**config.mk**
```make
export PLATFORM = asap7
export DESIGN_NAME = sd_cmd_framer
export DESIGN_NICKNAME = d
export VERILOG_FILES = /design/src/rtl/sd_cmd_framer.sv
export SDC_FILE = /design/constraint.sdc
export NUM_CORES = 1
export LEC_CHECK = 0
export BUFFER_PORTS_ARGS = -buffer_cell BUFx2_ASAP7_75t_R
export CORE_MARGIN = 1
export CORE_UTILIZATION = 30
export CORNER = BC
export CTS_BUF_LIST = BUFx16f_ASAP7_75t_R
export DETAILED_ROUTE_END_ITERATION = 10
export GPL_ROUTABILITY_DRIVEN = 0
export SETUP_SLACK_MARGIN = 10.0
export SYNTH_ARGS = -nofsm -noshare
export SYNTH_HDL_FRONTEND = slang
export SYNTH_SLANG_ARGS = --single-unit
```
**constraint.sdc**
```tcl
# times in ps, capacitances in fF
create_clock -name CLK -period 405 [get_ports CLK]
set_clock_uncertainty 15 [all_clocks]
set_input_delay 40.5 -clock CLK [delete_from_list [all_inputs] [get_ports CLK]]
set_output_delay 40.5 -clock CLK [all_outputs]
set_load 1 [all_outputs]
```
**src/rtl/sd_cmd_framer.sv**
```systemverilog
`default_nettype none
// ============================================================================
// Module   : sd_cmd_framer
// Brief    : Assembles 6-byte SD-style command frames (start byte, 32-bit
//            argument, CRC7 byte) from the SPI receive byte buffer, checks
//            them and offers them to the command decoder via valid/ready.
// Revision : 1.0 - initial release
// ============================================================================
module sd_cmd_framer #(
  parameter int CHECK_CRC = 1
) (
  input  logic        CLK,
  input  logic        reset,
  input  logic        CS,
  input  logic        IsInitialized,
  input  logic [7:0]  Buffer,
  input  logic        Changed,
  input  logic        cmd_ready,
  output logic        cmd_valid,
  output logic [5:0]  cmd_index,
  output logic [31:0] cmd_arg,
  output logic [6:0]  cmd_crc,
  output logic        crc_ok,
  output logic        frame_error,
  output logic        overrun
);

  typedef enum logic [1:0] {
    S_IDLE = 2'd0,
    S_ARG  = 2'd1,
    S_CRC  = 2'd2,
    S_HOLD = 2'd3
  } state_t;

  state_t      r_state;
  state_t      w_state_nxt;
  logic [1:0]  r_cnt;
  logic [1:0]  w_cnt_nxt;
  logic [5:0]  r_index;
  logic [5:0]  w_index_nxt;
  logic [31:0] r_arg;
  logic [31:0] w_arg_nxt;
  logic [6:0]  r_crc;
  logic [6:0]  w_crc_nxt;
  logic [6:0]  r_crc_acc;
  logic [6:0]  w_crc_acc_nxt;
  logic        r_crc_ok;
  logic        w_crc_ok_nxt;
  logic        r_valid;
  logic        w_valid_nxt;
  logic        r_frame_error;
  logic        w_frame_error_nxt;
  logic        r_overrun;
  logic        w_overrun_nxt;
  logic        r_changed_d;
  logic        w_byte_evt;
  logic        w_idle_rules;
  logic        w_crc_match;

  // CRC7, polynomial x^7+x^3+1, one byte folded in MSB first
  function automatic logic [6:0] crc7_byte(input logic [6:0] crc_in,
                                           input logic [7:0] data);
    logic [6:0] crc;
    logic       fb;
    crc = crc_in;
    for (int i = 7; i >= 0; i--) begin
      fb  = crc[6] ^ data[i];
      crc = {crc[5:0], 1'b0};
      if (fb) crc = crc ^ 7'h09;
    end
    return crc;
  endfunction

  // One event per completed byte: rising edge of the level flag
  assign w_byte_evt = Changed & ~r_changed_d;

  // After five bytes the accumulator holds the expected CRC7
  generate
    if (CHECK_CRC != 0) begin : g_crc_check
      assign w_crc_match = (r_crc_acc == Buffer[7:1]) && Buffer[0];
    end else begin : g_crc_bypass
      assign w_crc_match = 1'b1;
    end
  endgenerate

  // Next-state and next-data decode for the frame sequencer
  always_comb begin
    w_state_nxt       = r_state;
    w_cnt_nxt         = r_cnt;
    w_index_nxt       = r_index;
    w_arg_nxt         = r_arg;
    w_crc_nxt         = r_crc;
    w_crc_acc_nxt     = r_crc_acc;
    w_crc_ok_nxt      = r_crc_ok;
    w_valid_nxt       = r_valid;
    w_frame_error_nxt = 1'b0;
    w_overrun_nxt     = 1'b0;
    w_idle_rules      = 1'b0;

    case (r_state)
      S_IDLE: w_idle_rules = 1'b1;
      S_ARG: begin
        if (CS) begin
          w_state_nxt       = S_IDLE;
          w_frame_error_nxt = 1'b1;
        end else if (w_byte_evt) begin
          w_arg_nxt     = {r_arg[23:0], Buffer};
          w_crc_acc_nxt = crc7_byte(r_crc_acc, Buffer);
          w_cnt_nxt     = r_cnt + 2'd1;
          if (r_cnt == 2'd3) w_state_nxt = S_CRC;
        end
      end
      S_CRC: begin
        if (CS) begin
          w_state_nxt       = S_IDLE;
          w_frame_error_nxt = 1'b1;
        end else if (w_byte_evt) begin
          w_crc_nxt    = Buffer[7:1];
          w_crc_ok_nxt = w_crc_match;
          w_valid_nxt  = 1'b1;
          w_state_nxt  = S_HOLD;
        end
      end
      S_HOLD: begin
        // A byte coinciding with the handshake is treated as if in IDLE
        if (r_valid && cmd_ready) begin
          w_valid_nxt  = 1'b0;
          w_state_nxt  = S_IDLE;
          w_idle_rules = 1'b1;
        end else if (w_byte_evt) begin
          w_overrun_nxt = 1'b1;
        end
      end
      default: w_state_nxt = S_IDLE;
    endcase

    // Start byte (01xxxxxx) opens a frame; fill bytes are ignored
    if (w_idle_rules && w_byte_evt && (Buffer[7:6] == 2'b01)) begin
      w_index_nxt   = Buffer[5:0];
      w_arg_nxt     = 32'd0;
      w_crc_acc_nxt = crc7_byte(7'd0, Buffer);
      w_cnt_nxt     = 2'd0;
      w_state_nxt   = S_ARG;
    end
  end

  // State and frame registers; IsInitialized low acts as a synchronous clear
  always_ff @(posedge CLK or posedge reset) begin
    if (reset) begin
      r_state       <= S_IDLE;
      r_cnt         <= 2'd0;
      r_index       <= 6'd0;
      r_arg         <= 32'd0;
      r_crc         <= 7'd0;
      r_crc_acc     <= 7'd0;
      r_crc_ok      <= 1'b0;
      r_valid       <= 1'b0;
      r_frame_error <= 1'b0;
      r_overrun     <= 1'b0;
      r_changed_d   <= 1'b0;
    end else if (!IsInitialized) begin
      r_state       <= S_IDLE;
      r_crc_ok      <= 1'b0;
      r_valid       <= 1'b0;
      r_frame_error <= 1'b0;
      r_overrun     <= 1'b0;
      r_changed_d   <= 1'b0;
    end else begin
      r_state       <= w_state_nxt;
      r_cnt         <= w_cnt_nxt;
      r_index       <= w_index_nxt;
      r_arg         <= w_arg_nxt;
      r_crc         <= w_crc_nxt;
      r_crc_acc     <= w_crc_acc_nxt;
      r_crc_ok      <= w_crc_ok_nxt;
      r_valid       <= w_valid_nxt;
      r_frame_error <= w_frame_error_nxt;
      r_overrun     <= w_overrun_nxt;
      r_changed_d   <= Changed;
    end
  end

  assign cmd_valid   = r_valid;
  assign cmd_index   = r_index;
  assign cmd_arg     = r_arg;
  assign cmd_crc     = r_crc;
  assign crc_ok      = r_crc_ok;
  assign frame_error = r_frame_error;
  assign overrun     = r_overrun;

endmodule
`default_nettype wire
```
**asap7_excerpts/config.mk**
```make
# Excerpt of asap7/config.mk
# The design's config.mk overrides what is set with ?=.
export DONT_USE_CELLS          = *x1p*_ASAP7* *xp*_ASAP7*
export DONT_USE_CELLS          += SDF* ICG*
export IO_PLACER_H             ?= M4
export IO_PLACER_V             ?= M5
export PLACE_DENSITY ?= 0.60
export MIN_ROUTING_LAYER       ?= M2
export MIN_CLK_ROUTING_LAYER   ?= M4
export MAX_ROUTING_LAYER       ?= M7
```
**asap7_excerpts/tech.lef**
```lef
# Excerpt of asap7/lef/asap7_tech_1x_201209.lef
LAYER M1
  TYPE ROUTING ;
  DIRECTION VERTICAL ;
  PITCH 0.036 ;
  WIDTH 0.018 ;
END M1
LAYER M2
  TYPE ROUTING ;
  DIRECTION HORIZONTAL ;
  WIDTH 0.018 ;
  PITCH 0.045 0.036 ;
END M2
LAYER M3
  TYPE ROUTING ;
  DIRECTION VERTICAL ;
  PITCH 0.036 ;
  WIDTH 0.018 ;
END M3
LAYER M4
  TYPE ROUTING ;
  DIRECTION HORIZONTAL ;
  PITCH 0.048 ;
  WIDTH 0.024 ;
END M4
LAYER M5
  TYPE ROUTING ;
  DIRECTION VERTICAL ;
  PITCH 0.048 ;
  WIDTH 0.024 ;
END M5
LAYER M6
  TYPE ROUTING ;
  DIRECTION HORIZONTAL ;
  PITCH 0.064 ;
  WIDTH 0.032 ;
END M6
LAYER M7
  TYPE ROUTING ;
  DIRECTION VERTICAL ;
  PITCH 0.064 ;
  WIDTH 0.032 ;
  TYPE ROUTING ;
  DIRECTION VERTICAL ;
END M7
# Excerpt of asap7/lef/asap7sc7p5t_28_R_1x_220121a.lef
SITE asap7sc7p5t
  CLASS CORE ;
  SIZE 0.054 BY 0.270 ;
END asap7sc7p5t
```
**asap7_excerpts/setRC.tcl**
```tcl
# Excerpt of asap7/setRC.tcl
# Resistance in kohm and capacitance in fF, per um of wire. Final timing uses extracted values instead.
set_layer_rc -layer M2 -resistance 4.62311E-02 -capacitance 1.84542E-01
set_layer_rc -layer M3 -resistance 3.63251E-02 -capacitance 1.53955E-01
set_layer_rc -layer M4 -resistance 2.03083E-02 -capacitance 1.89434E-01
set_layer_rc -layer M5 -resistance 1.93005E-02 -capacitance 1.71593E-01
set_layer_rc -layer M6 -resistance 1.18619E-02 -capacitance 1.76146E-01
set_layer_rc -layer M7 -resistance 1.25311E-02 -capacitance 1.47030E-01
set_wire_rc -signal -resistance 3.23151E-02 -capacitance 1.73323E-01
set_wire_rc -clock -resistance 5.13971E-02 -capacitance 1.44549E-01
```
**asap7_excerpts/cells.lib**
```liberty
/* Parts of the Liberty data used for synthesis and timing (excerpt, values as in the source). It
   holds, for a selection of cell families, the type with the most total area after synthesis of run
   1. Some cells of the worst setup path after synthesis of run 1 are included. Delay tables are
   given for some arcs of that path, cut to the rows and columns near its slews and loads. Of an
   arc's conditions, only those that set its delay on the path are kept. Units and nominal
   conditions, the same in each file, are given once. Everything else is left out. */
/* asap7/lib/NLDM/asap7sc7p5t_AO_RVT_FF_nldm_211120.lib.gz */
library (asap7sc7p5t_AO_RVT_FF_nldm_211120) {
  delay_model : table_lookup;
  capacitive_load_unit (1,ff);
  leakage_power_unit : "1pW";
  time_unit : "1ps";
  voltage_unit : "1V";
  nom_temperature : 0;
  nom_voltage : 0.77;
  operating_conditions (PVT_0P77V_0C) {
    process : 1;
    temperature : 0;
    voltage : 0.77;
  }
  lu_table_template (delay_template_7x7_x1) {
    variable_1 : input_net_transition;
    variable_2 : total_output_net_capacitance;
  }
  cell (AO221x1_ASAP7_75t_R) {
    area : 0.1458;
    pin (Y) {
      direction : output;
      function : "(A1 * A2) + (B1 * B2) + (C)";
      max_capacitance : 46.08;
      timing () {
        related_pin : "A2";
        timing_sense : positive_unate;
        timing_type : combinational;
        when : "(A1 * B1 * !B2 * !C)";
        cell_fall (delay_template_7x7_x1) {
          index_1 ("10, 20");
          index_2 ("0.72, 1.44");
          values ( \
            "22.137, 24.7101", \
            "23.9489, 26.5192" \
          );
        }
      }
    }
    pin (A1) {
      direction : input;
      capacitance : 0.524398;
    }
    pin (A2) {
      direction : input;
      capacitance : 0.490212;
    }
    pin (B1) {
      direction : input;
      capacitance : 0.570435;
    }
    pin (B2) {
      direction : input;
      capacitance : 0.537586;
    }
    pin (C) {
      direction : input;
      capacitance : 0.534412;
    }
  }
  cell (AO22x2_ASAP7_75t_R) {
    area : 0.1458;
    leakage_power () {
      value : 123.291;
    }
    pin (Y) {
      direction : output;
      function : "(A1 * A2) + (B1 * B2)";
      max_capacitance : 92.16;
    }
    pin (A1) {
      direction : input;
      capacitance : 0.572704;
    }
    pin (A2) {
      direction : input;
      capacitance : 0.622443;
    }
    pin (B1) {
      direction : input;
      capacitance : 0.609381;
    }
    pin (B2) {
      direction : input;
      capacitance : 0.648766;
    }
  }
}
/* asap7/lib/NLDM/asap7sc7p5t_INVBUF_RVT_FF_nldm_220122.lib.gz */
library (asap7sc7p5t_INVBUF_RVT_FF_nldm_211120) {
  lu_table_template (delay_template_7x7_x1) {
    variable_1 : input_net_transition;
    variable_2 : total_output_net_capacitance;
  }
  cell (BUFx2_ASAP7_75t_R) {
    area : 0.0729;
    pin (Y) {
      direction : output;
      function : "A";
      max_capacitance : 92.16;
      timing () {
        related_pin : "A";
        timing_sense : positive_unate;
        timing_type : combinational;
        cell_fall (delay_template_7x7_x1) {
          index_1 ("5, 10");
          index_2 ("5.76, 11.52, 23.04");
          values ( \
            "19.421, 26.363, 39.8217", \
            "21.0313, 27.9712, 41.4448" \
          );
        }
      }
    }
    pin (A) {
      direction : input;
      capacitance : 0.577042;
    }
  }
  cell (INVx1_ASAP7_75t_R) {
    area : 0.04374;
    leakage_power () {
      value : 32.6162;
    }
    pin (Y) {
      direction : output;
      function : "!A";
      max_capacitance : 46.08;
    }
    pin (A) {
      direction : input;
      capacitance : 0.683716;
    }
  }
}
/* asap7/lib/NLDM/asap7sc7p5t_OA_RVT_FF_nldm_211120.lib.gz */
library (asap7sc7p5t_OA_RVT_FF_nldm_211120) {
  lu_table_template (delay_template_7x7_x1) {
    variable_1 : input_net_transition;
    variable_2 : total_output_net_capacitance;
  }
  cell (OA31x2_ASAP7_75t_R) {
    area : 0.2187;
    pin (Y) {
      direction : output;
      function : "(A1 * B1) + (A2 * B1) + (A3 * B1)";
      max_capacitance : 92.16;
      timing () {
        related_pin : "A3";
        timing_sense : positive_unate;
        timing_type : combinational;
        cell_fall (delay_template_7x7_x1) {
          index_1 ("5, 10");
          index_2 ("1.44, 2.88");
          values ( \
            "16.5854, 19.1138", \
            "17.837, 20.3607" \
          );
        }
      }
    }
    pin (A1) {
      direction : input;
      capacitance : 0.976859;
    }
    pin (A2) {
      direction : input;
      capacitance : 0.981166;
    }
    pin (A3) {
      direction : input;
      capacitance : 1.15869;
    }
    pin (B1) {
      direction : input;
      capacitance : 0.556164;
    }
  }
  cell (OAI21x1_ASAP7_75t_R) {
    area : 0.11664;
    pin (Y) {
      direction : output;
      function : "(!A1 * !A2) + (!B)";
      max_capacitance : 46.08;
      timing () {
        related_pin : "B";
        timing_sense : negative_unate;
        timing_type : combinational;
        when : "(!A1 * A2)";
        cell_rise (delay_template_7x7_x1) {
          index_1 ("10, 20, 40");
          index_2 ("0.72, 1.44");
          values ( \
            "5.77036, 7.0775", \
            "7.50921, 9.28714", \
            "9.86958, 12.2873" \
          );
        }
      }
    }
    pin (A1) {
      direction : input;
      capacitance : 1.23921;
    }
    pin (A2) {
      direction : input;
      capacitance : 1.07892;
    }
    pin (B) {
      direction : input;
      capacitance : 1.37889;
    }
  }
}
/* asap7/lib/NLDM/asap7sc7p5t_SIMPLE_RVT_FF_nldm_211120.lib.gz */
library (asap7sc7p5t_SIMPLE_RVT_FF_nldm_250407) {
  lu_table_template (delay_template_7x7) {
    variable_1 : input_net_transition;
    variable_2 : total_output_net_capacitance;
  }
  cell (OR3x1_ASAP7_75t_R) {
    area : 0.08748;
    pin (Y) {
      direction : output;
      function : "(A) + (B) + (C)";
      max_capacitance : 46.08;
      timing () {
        related_pin : "C";
        timing_sense : positive_unate;
        timing_type : combinational;
        cell_fall (delay_template_7x7) {
          index_1 ("5, 10, 20");
          index_2 ("0.72, 1.44");
          values ( \
            "19.7481, 22.3152", \
            "20.6325, 23.1986", \
            "22.3352, 24.8895" \
          );
        }
      }
    }
    pin (A) {
      direction : input;
      capacitance : 0.653695;
    }
    pin (B) {
      direction : input;
      capacitance : 0.613187;
    }
    pin (C) {
      direction : input;
      capacitance : 0.646268;
    }
  }
  cell (XNOR2x2_ASAP7_75t_R) {
    area : 0.16038;
    cell_leakage_power : 154.365;
    leakage_power () {
      value : 154.365;
    }
    pin (Y) {
      direction : output;
      function : "(A * B) + (!A * !B)";
      max_capacitance : 92.16;
    }
    pin (A) {
      direction : input;
      capacitance : 1.08224;
    }
    pin (B) {
      direction : input;
      capacitance : 1.01434;
    }
  }
}
/* asap7/lib/NLDM/asap7sc7p5t_SEQ_RVT_FF_nldm_220123.lib */
library (asap7sc7p5t_SEQ_RVT_FF_nldm_220123) {
  lu_table_template (delay_template_7x7) {
    variable_1 : input_net_transition;
    variable_2 : total_output_net_capacitance;
  }
  cell (DFFASRHQNx1_ASAP7_75t_R) {
    area : 0.37908;
    leakage_power () {
      value : 190.671;
    }
    pin (QN) {
      direction : output;
      function : "IQN";
      max_capacitance : 46.08;
      timing () {
        related_pin : "CLK";
        timing_sense : non_unate;
        timing_type : rising_edge;
        cell_fall (delay_template_7x7) {
          index_1 ("5, 10");
          index_2 ("0.72, 1.44, 2.88");
          values ( \
            "36.5224, 40.4407, 46.7566", \
            "38.0546, 41.9779, 48.2945" \
          );
        }
      }
    }
    pin (CLK) {
      direction : input;
      capacitance : 0.503152;
    }
    pin (D) {
      direction : input;
      capacitance : 0.623429;
    }
    pin (RESETN) {
      direction : input;
      capacitance : 0.802909;
    }
    pin (SETN) {
      direction : input;
      capacitance : 1.16446;
    }
    ff (IQN,IQNN) {
      clear : "!SETN";
      clocked_on : "CLK";
      next_state : "!D";
      preset : "!RESETN";
    }
  }
}
```
### Yosys cells after proc, flatten, opt, wreduce, memory -nomap -nowiden

Index checks and enable logic that the tools add are counted.

| word-level totals | value |
|---|---|
| bits in registers | 61 |
| input bits | 14 |
| word-level logic and storage cells | 162 |

| cells by class | value |
|---|---|
| add/sub/neg operators | 1 |
| equality and inequality tests | 19 |
| muxes and demuxes | 84 |
| bitwise gates (word level) | 33 |
| reductions and logical operators | 14 |

Operators with widths:

| kind | number |
|---|---|
| 7-bit two-way mux | 32 |
| 32-bit two-way mux | 4 |
| 4-bit two-way mux | 16 |
| 2-bit NOT | 15 |
| 2-bit two-way mux | 12 |
| 1-bit two-way mux | 17 |
| 5-bit != test, second input constant | 3 |
| 1-bit bitwise XOR | 15 |
| 4-bit AND reduction | 3 |
| 3-bit != test, second input constant | 3 |
| 7-bit == test | 1 |
| 2-bit == test, second input constant | 3 |
| 2-bit by 1-bit != test with 1-bit output, second input constant | 3 |
| 2-bit case mux with 3 select lines | 1 |
| 5-bit by 1-bit != test with 1-bit output, second input constant | 1 |
| 5-bit AND reduction | 1 |
| 2-bit by 1-bit == test with 1-bit output, second input constant | 2 |
| 1-bit logical AND | 4 |
| 4-bit != test, second input constant | 1 |
| 1-bit case mux with 2 select lines | 2 |
| 2-bit nonzero test | 2 |
| 3-bit by 1-bit != test with 1-bit output, second input constant | 1 |
| 3-bit AND reduction | 1 |
| 2-bit by 1-bit adder with 2-bit output, second input constant | 1 |
| other kinds (6) | 7 |

### Longest topological paths before layout

Gate-level depths: netlist of run 1.

| logic depth | value |
|---|---|
| word-level depth | 41 |
| depth in mapped cells | 8 |
| mapped depth without buffers | 5 |

### Least setup slack after synthesis of run 1

OpenSTA, ideal clock, no wires.

| path | value |
|---|---|
| path type | register to register |
| start point | register r_state[0] |
| end point | register r_crc_acc[2] |
| setup time | 15.3 ps |
| data arrival time | 167.8 ps |
| data required time | 374.7 ps |
| setup slack | 206.9 ps |
| stages on the path, launching flop included | 8 |
| buffers on the path | 2 |
| cells stage by stage | DFFASRHQNx1 > BUFx6f > OR2x2 > OA31x2 > OR3x1 > BUFx2 > AO221x1 > OAI21x1 |

| between the ends | value |
|---|---|
| word-level cells in the longest chain between the ends | 6 |
| elaborated cells on any way between the ends | 11 |

Ends and longest elaborated chain:

| element | RTL line | text |
|---|---|---|
| start: declaration | 35 | `state_t r_state;` |
| start signal: assignment | 169 | `r_state <= w_state_nxt;` |
| 2-bit == test / 2-bit logical NOT (equally long branches) | 100 | `case (r_state)` |
| 1-bit case mux with 2 select lines | 100 |  |
| 1-bit logical AND (2 in a row) | 138 | `if (w_idle_rules && w_byte_evt && (Buffer[7:6] == 2'b01)) begin` |
| 2-bit by 1-bit != test with 1-bit output (no source line) / 2-bit nonzero test (equally long branches) | - |  |
| 4-bit AND reduction (no source line) | - |  |
| end signal: assignment | 174 | `r_crc_acc <= w_crc_acc_nxt;` |
| end: declaration | 45 | `logic [6:0] r_crc_acc;` |

Parallel ways exist; a longest one is shown, timed or not.
A chain may end at the register's enable or synchronous reset.

### Worst setup path in the final report of run 1

| path | value |
|---|---|
| start point | register r_state[0] |
| end point | register r_crc_acc[6] |

The elaborated chain is that of the path after synthesis.

### Cells and area after synthesis of run 1, for the excerpt's cell types

Cells by type:

| library cell | number | area (sq um) |
|---|---|---|
| DFFASRHQNx1 | 61 | 23.124 |
| AO22x2 | 20 | 2.916 |
| INVx1 | 59 | 2.581 |
| XNOR2x2 | 15 | 2.406 |
| OR3x1 | 9 | 0.787 |
| BUFx2 | 5 | 0.364 |
| OAI21x1 | 2 | 0.233 |
| OA31x2 | 1 | 0.219 |
| AO221x1 | 1 | 0.146 |
| other types (22) | 118 | 12.991 |
| all cells | 291 | 45.767 |

### Slew, load and delay along the worst setup path after synthesis of run 1

OpenSTA, ideal clock, no wires.

| launch | value |
|---|---|
| path type | register to register |
| launch clock arrival | 0.0 ps |

Arc by arc:

| library cell | timing arc | edges | input slew (ps) | output load (fF) | cell delay (ps) |
|---|---|---|---|---|---|
| DFFASRHQNx1 | CLK->QN | rise->fall | 0.0 | 1.33 | 38.3 |
| BUFx6f | A->Y | fall->fall | 18.3 | 9.05 | 19.1 |
| OR2x2 | B->Y | fall->fall | 11.3 | 1.77 | 18.7 |
| OA31x2 | A3->Y | fall->fall | 8.9 | 1.87 | 18.3 |
| OR3x1 | C->Y | fall->fall | 10.8 | 0.58 | 20.3 |
| BUFx2 | A->Y | fall->fall | 8.0 | 6.37 | 21.1 |
| AO221x1 | A2->Y | fall->fall | 18.7 | 1.38 | 26.1 |
| OAI21x1 | B->Y | fall->rise | 12.1 | 0.62 | 5.9 |

| at the end point | value |
|---|---|
| data arrival time | 167.8 ps |
| data required time | 374.7 ps |
| setup slack | 206.9 ps |

==> results of run 1 <==
==> power by group <==
group	internal, mW	total (mW)	switching (mW)
combinational	0.0931	0.160	0.0671
sequential	0.187	0.203	0.0160
clock	0.209	0.322	0.113
total	0.489	0.685	0.196
==> final timing paths <==
check	start	to	slack, ps	cells after the start
max	r_state[0]	r_crc_acc[6]	149	6
min	Changed	r_changed_d	4	2
max reg2reg	r_state[0]	r_crc_acc[6]	149	6
min reg2reg	r_crc_acc[2]	r_crc_acc[2]	26	1
max in group asynchronous	reset	cmd_crc[6]	299	2
min in group asynchronous	reset	cmd_arg[24]	28	2
==> per-stage QoR <==
| stage | hold WS (ps) | util [%] | instances | instance area (sq um) |
|---|---|---|---|---|
| detailed placement | 25.5 | 36.6 | 493 | 54.7 |
| global placement | 25.5 | 36.4 | 492 | 54.4 |
| global route | 2.57 | 38.8 | 509 | 58.1 |
| floorplan | 24.0 | - | 351 | 48.4 |
| CTS | 1.44 | 38.8 | 509 | 58.1 |
| finish | 4.20 | 38.8 | 509 | 58.1 |
==> per-layer routing <==
metal  routed length (um)  track usage, %  vias to the layer above
M1                      -               -                     1142
M2                    360            12.0                     1705
M3                    417            10.4                      172
M4                     82            3.03                       31
M5                     25            1.77                        0
M6                      0               0                        0
M7                      0               0                        -
==> cells by family after synthesis <==
group	count (synthesis)	share of synthesized area [%]
flops	61	50.5
compound gates	75	20.2
buf+inv	72	8.47
xor+xnor	25	8.76
other cells	1	0.0956
simple gates	57	12.0
==> area by class of cell <==
class	instances	area share, %
flip-flops and latches	61	39.8
multi-input cells	157	32.2
clock buffers	9	4.97
repair buffers	65	8.53
inverters	59	4.47
tie cells	61	4.59
clock inverters	7	0.879
well taps	90	4.52
==> cell usage after synthesis <==
cell / number / area share (%)
AO31x2_ASAP7_75t_R: 1 / 0.51
BUFx3_ASAP7_75t_R: 4 / 0.76
TIEHIx1_ASAP7_75t_R: 1 / 0.096
INVx1_ASAP7_75t_R: 59 / 5.6
AND2x2_ASAP7_75t_R: 4 / 0.76
AO22x2_ASAP7_75t_R: 20 / 6.4
AND4x1_ASAP7_75t_R: 4 / 0.89
OR4x1_ASAP7_75t_R: 4 / 0.89
AO22x1_ASAP7_75t_R: 11 / 3.2
AND2x4_ASAP7_75t_R: 2 / 0.64
NAND2x1_ASAP7_75t_R: 17 / 3.2
AO21x1_ASAP7_75t_R: 12 / 2.3
AND5x2_ASAP7_75t_R: 1 / 0.64
OAI21x1_ASAP7_75t_R: 2 / 0.51
XNOR2x2_ASAP7_75t_R: 15 / 5.3
AO221x1_ASAP7_75t_R: 1 / 0.32
OR2x2_ASAP7_75t_R: 6 / 1.1
OAI22x1_ASAP7_75t_R: 1 / 0.32
OA31x2_ASAP7_75t_R: 1 / 0.48
AND5x1_ASAP7_75t_R: 2 / 0.51
BUFx6f_ASAP7_75t_R: 4 / 1.3
OA211x2_ASAP7_75t_R: 5 / 1.3
DFFASRHQNx1_ASAP7_75t_R: 61 / 51
OR3x1_ASAP7_75t_R: 9 / 1.7
OA21x2_ASAP7_75t_R: 17 / 3.8
AOI21x1_ASAP7_75t_R: 3 / 0.76
NOR2x1_ASAP7_75t_R: 5 / 0.96
AND3x1_ASAP7_75t_R: 3 / 0.57
BUFx2_ASAP7_75t_R: 5 / 0.80
XOR2x2_ASAP7_75t_R: 10 / 3.5
AOI211x1_ASAP7_75t_R: 1 / 0.38
==> state kept, by name, indices dropped and copies added (netlist names), 2 cells and up <==
name	count
r_cnt	2
r_state	2
cmd_arg	32
cmd_crc	7
cmd_index	6
r_crc_acc	7
==> worst register-to-register path, stage by stage, from the launching register on <==
cell and delay (ps):
DFFASRHQNx1_ASAP7_75t_R 69, INVx1_ASAP7_75t_R 17, AND5x2_ASAP7_75t_R 30, BUFx3_ASAP7_75t_R 31, AO21x1_ASAP7_75t_R 36, AND4x1_ASAP7_75t_R 27
OR2x2_ASAP7_75t_R 15
==> cell usage in the layout (no fill, tap or decap), types with 6 or more instances in the layout <==
cell type	n
TIEHIx1_ASAP7_75t_R	61
BUFx16f_ASAP7_75t_R	9
INVx1_ASAP7_75t_R	58
AO22x1_ASAP7_75t_R	11
DFFASRHQNx1_ASAP7_75t_R	61
OA21x2_ASAP7_75t_R	17
XNOR2x2_ASAP7_75t_R	15
BUFx2_ASAP7_75t_R	62
OR2x2_ASAP7_75t_R	6
NAND2x1_ASAP7_75t_R	17
AO22x2_ASAP7_75t_R	20
OR3x1_ASAP7_75t_R	9
AO21x1_ASAP7_75t_R	12
XOR2x2_ASAP7_75t_R	10
==> reports/qor.csv, run 1 <==
stage;metric;value;unit
placed_design;Setup Slack @ Placement;153;ps
global_routing;vias in the first global route;2872;
finish;area added between synthesis and finish;26.9;%
yosys;mean instance size in the synthesized netlist;0.157;sq um
yosys;Gate Count Post-Synth;291;
yosys;Seq/Total Area, Yosys;50.5;%
critical_path;startpoint types;flop;
critical_path;cell chain of the critical path;INVx1 > AND5x2 > BUFx3 > AO21x1 > AND4x1 > OR2x2;
drt;DRC viols;0;
job;MaxCap Viol Count;0;
pwr;leakage power total;31.1;nW
critical_path;critical path buffer and inverter count;2;
critical_path;Slowest cell on crit path;DFFASRHQNx1_ASAP7_75t_R;
timing;slew of the pin with the lowest slew margin;208;ps
timing;number of pins with negative max-slew slack in the final report;0;
drt;First-pass DRT Iterations;4;
outcome;result of the run;complete, no violations;
drt;number of nets with antenna violations after detailed routing;0;
placed_design;number of buffer cells added on primary ports;62;
critical_path;data required time of the worst path;411;ps
die;Starting Density;30.6;%
critical_path;largest driver fanout on the critical path;34;
die;die outline height;14.4;um
die;DIE WIDTH;14.4;um
die;Total Die Area;206;sq um
yosys;distinct cell type count after synthesis;31;
clocking;maximum level of the CTS H-tree;3;
clocking;library cell used as clock root buffer;BUFx16f_ASAP7_75t_R;
placed_design;detailed placer's ending HPWL;653;um
clocking;sinks on the clock net;61;
critical_path;classification of the worst setup path;reg -> reg;
timing;Final min period;256;ps
yosys;Synth Cell Area;45.8;sq um
yosys;Synth Register Bits;61;
drt;Via density;5.99;
global_routing;pin count of the biggest net entering global routing;62;
critical_path;Largest stage delay, worst path;69;ps
drt;aggregate routed wire length;885;um
timing;Period Utilization, post-route;63.1;%
clocking;Post-CTS Setup Repair Bufs;0;
die;total number of placement rows;45;
finish;ratio of cells with drive above 1 in the final layout;39.1;%
die;area of the core region;150;sq um
timing;Worst slew margin;34.8;%
clocking;number of buffers inserted during clock tree synthesis;9;
finish;Net count, final;428;
timing;fin worst setup slack;149;ps
yosys;number of warning messages in the yosys log;1;
global_routing;global-route wire length before repair;1.45;mm
finish;total area of multi-input combinational cells;18.7;sq um
die;count of pins on the block boundary;63;
drt;initial detailed-routing violation count;101;
timing;setup total negative slack;0;ps
clocking;later-pin clock latency in the skew report;37;ps
pwr;post-layout power;0.685;mW
worst_hold_path;classification of the worst-slack hold path;in -> reg;
timing;Max Clock Freq;3910;MHz
clocking;clock-pin slew on the worst setup and hold paths;8;ps
global_routing;total global routing track utilization;5.54;%
drt;total vias in the final route;3050;
timing;setup violators final;0;
finish;area used by sequential logic in the layout;23.1;sq um
clocking;count of hold buffers inserted by post-cts repair;0;
clocking;post-cts repair resize count;0;
pwr;ratio of total power to cell area;11800;nW/um^2
global_routing;leftover overflow at the end of global routing;0;
clocking;CTS tree;built;
timing;final hold viol count;0;
critical_path;critical path's top delay family;simple AND/OR/NAND/NOR gates;
drt;wire length per cell;1.74;um
finish;fill count;726;
finish;Ant. Diodes;0;
pwr;IR Drop Worst-Case VDD;3.72;mV
timing;setup repair after global routing missed its margin;no;
critical_path;Worst setup EP type;flop;
clocking;maximum clock insertion buffer count;2;
critical_path;arrival time at the worst endpoint;262;ps
Power figures use the tool's default switching activity.
==> run 2, diff against run 1 <==
- clock period: 405 -> 210 ps (I/O delays scaled with it)
==> run 2 against run 1 <==
- clock power is 94% higher
- hold slack worse by 3.2 ps
- register-to-register slack worse by 140 ps
- cell count up 7.3%
- cell area up 6.0%
- wire length up 7.1%
- sequential cell count did not move
- largest power group unchanged
==> reports/qor.csv, run 2 (same netlist as run 1, synthesis figures left out) <==
stage;metric;value;unit;change
clocking;maximum level of the CTS H-tree;3;;unchanged
global_routing;pin count of the biggest net entering global routing;34;;was 62
critical_path;startpoint types;flop;;unchanged
drt;DRC viols;0;;unchanged
clocking;number of buffers inserted during clock tree synthesis;9;;unchanged
drt;Routed M3 length;444;um;was 417 um
die;total number of placement rows;45;;unchanged
finish;Ant. Diodes;0;;unchanged
worst_hold_path;Hold Path Sink;cmd_index[0];;was r_changed_d
critical_path;largest driver fanout on the critical path;5;;was 34
die;area of the core region;150;sq um;unchanged
drt;total vias in the final route;3202;;was 3050
finish;fill count;715;;was 726
timing;Max Clock Freq;5010;MHz;was 3910 MHz
clocking;maximum clock insertion buffer count;2;;unchanged
timing;Period Utilization, post-route;95.0;%;was 63.1%
die;DIE WIDTH;14.4;um;unchanged
drt;wire length per cell;1.74;um;about the same
critical_path;Slowest cell on crit path;DFFASRHQNx1_ASAP7_75t_R;;unchanged
pwr;leakage power total;35.6;nW;was 31.1 nW
drt;Via density;5.86;;was 5.99
critical_path;Largest stage delay, worst path;45;ps;was 69 ps
drt;First-pass DRT Iterations;4;;unchanged
drt;initial detailed-routing violation count;66;;was 101
critical_path;Worst setup EP type;flop;;unchanged
finish;area added between synthesis and finish;34.6;%;was 26.9%
finish;Largest register FFs;32;;unchanged
finish;Net count, final;465;;was 428
placed_design;post-place instance area;55.8;sq um;was 54.7 sq um
timing;Final min period;200;ps;was 256 ps
critical_path;Reg2Reg Capture Point;r_crc_acc[5];;was r_crc_acc[6]
finish;top library cells by usage in the layout, fill and taps aside;BUFx2_ASAP7_75t_R, DFFASRHQNx1_ASAP7_75t_R, TIEHIx1_ASAP7_75t_R;;unchanged
global_routing;global-route wire length before repair;1.51;mm;was 1.45 mm
critical_path;Critical R2R Launch;r_state[0];;unchanged
critical_path;classification of the worst setup path;reg -> reg;;unchanged
timing;setup repair after global routing missed its margin;yes;;was no
timing;setup violators final;0;;unchanged
critical_path;data required time of the worst path;226;ps;was 411 ps
finish;total area of multi-input combinational cells;18.8;sq um;was 18.7 sq um
timing;setup total negative slack;0;ps;unchanged
clocking;clock-pin slew on the worst setup and hold paths;8;ps;about the same
clocking;CTS tree;built;;unchanged
timing;slew of the pin with the lowest slew margin;69.1;ps;was 208 ps
global_routing;total global routing track utilization;5.81;%;was 5.54%
drt;wire length on M2;388;um;was 360 um
timing;final hold viol count;0;;unchanged
die;Total Die Area;206;sq um;unchanged
critical_path;CP Depth;7;;was 6
finish;area used by sequential logic in the layout;23.1;sq um;unchanged
finish;ratio of cells with drive above 1 in the final layout;45.6;%;was 39.1%
die;count of pins on the block boundary;63;;unchanged
placed_design;detailed placer's ending HPWL;682;um;was 653 um
drt;number of nets with antenna violations after detailed routing;0;;unchanged
placed_design;number of buffer cells added on primary ports;62;;unchanged
drt;aggregate routed wire length;948;um;was 885 um
critical_path;cell chain of the critical path;BUFx3 > INVx1 > AND5x2 > AOI21x1 > BUFx6f > OR3x1 > OA211x2;;was INVx1 > AND5x2 > BUFx3 > AO21x1 > AND4x1 > OR2x2
global_routing;leftover overflow at the end of global routing;0;;unchanged
die;Starting Density;30.6;%;unchanged
clocking;later-pin clock latency in the skew report;39;ps;was 37 ps
critical_path;critical path's top delay family;buffers and inverters;;was simple AND/OR/NAND/NOR gates
critical_path;worst reg-to-reg path cell count;7;;was 6
pwr;post-layout power;1.34;mW;was 0.685 mW
worst_hold_path;number of stages on the worst hold path;3;;was 2
die;die outline height;14.4;um;unchanged
worst_hold_path;origin of the worst min-delay path;Buffer[0];;was Changed
finish;post-route design area;61.6;sq um;was 58.1 sq um
job;MaxCap Viol Count;0;;unchanged
clocking;library cell used as clock root buffer;BUFx16f_ASAP7_75t_R;;unchanged
pwr;IR Drop Worst-Case VDD;5.66;mV;was 3.72 mV
drt;wire length on M4;87;um;was 82 um
timing;number of pins with negative max-slew slack in the final report;0;;unchanged
outcome;result of the run;complete, no violations;;unchanged
critical_path;critical path buffer and inverter count;3;;was 2
clocking;sinks on the clock net;61;;unchanged
critical_path;arrival time at the worst endpoint;216;ps;was 262 ps
global_routing;vias in the first global route;3089;;was 2872
critical_path;register-to-register setup slack;10;ps;was 149 ps
worst_hold_path;classification of the worst-slack hold path;in -> reg;;unchanged
timing;Worst slew margin;78.4;%;was 34.8%
pwr;ratio of total power to cell area;21800;nW/um^2;was 11800 nW/um^2
finish;most common library cell in the layout ignoring fill and taps;BUFx2_ASAP7_75t_R;;unchanged
-- run 2: cell count changes in the layout (fill, tap and decap cells not counted), sizes merged --
cell / previous run / this run
BUF: 74 / 111
-- run 2: worst reg2reg max path: cells and delay by family, from the launching register on --
kind / cells / stage delay, ps
AO/OA/AOI/OAI: 2 / 40
buffers and inverters: 3 / 47
AND/OR/NAND/NOR: 2 / 46
flip-flops: 1 / 45
-- run 2: final cells by class --
cell class	instances	share of cell area, %
Sequential cell	61	37.5
Multi-Input combinational cell	157	30.6
Timing Repair Buffer	102	13.5
Clock buffer	9	4.69
Tie cell	61	4.33
Tap cell	90	4.26
Inverter	59	4.21
Clock inverter	7	0.852
-- run 2: how the worst max path moves through the flow --
| stage | start | endpoint | slack [ps] |
|---|---|---|---|
| 2_1_floorplan | r_state[0] | r_crc_acc[2] | 12 |
| 3_3_place_gp | r_state[0] | r_crc_acc[2] | 3 |
| 3_5_place_dp | r_state[0] | r_crc_acc[2] | 2 |
| 4_1_cts | r_state[0] | r_crc_acc[3] | 12 |
| 5_1_grt | r_state[0] | r_crc_acc[0] | 5 |
| 6_report | r_state[0] | r_crc_acc[5] | 10 |
-- run 2: per-stage QoR --
step / util, % / cells / worst slack, ps / hold WS, ps
after detailed placement: 37.3 / 505 / 1.82 / 21.8
after CTS: 40.7 / 543 / 11.8 / 0.147
final: 41.2 / 546 / 10.5 / 0.976
after floorplan: - / 351 / 11.9 / 5.33
after global placement: 37.3 / 505 / 3.06 / 21.4
after global routing: 41.2 / 546 / 4.74 / 0.499
-- run 2: repair_timing --
action	CTS	global route
endpoints found under the setup margin	49	36
pin swaps	0	3
hold endpoints to repair	42	0
hold buffers	18	0
setup buffers	4	0
cloned	0	3
gates resized for setup	0	16
-- run 2: routing by layer --
| metal | part of all wire [%] | global-route usage, % | vias up |
|---|---|---|---|
| M4 | 9.2 | 2.93 | 33 |
| M5 | 2.8 | 2.04 | 0 |
| M3 | 47 | 10.9 | 154 |
| M1 | - | - | 1216 |
| M7 | 0 | 0 | - |
| M2 | 41 | 12.7 | 1799 |
| M6 | 0 | 0 | 0 |
-- run 2: power breakdown --
part	switching (mW)	internal, mW	leakage, nW	total, mW
combinational	0.134	0.191	25.6	0.325
sequential	0.0294	0.360	6.64	0.390
clock	0.222	0.404	3.29	0.626
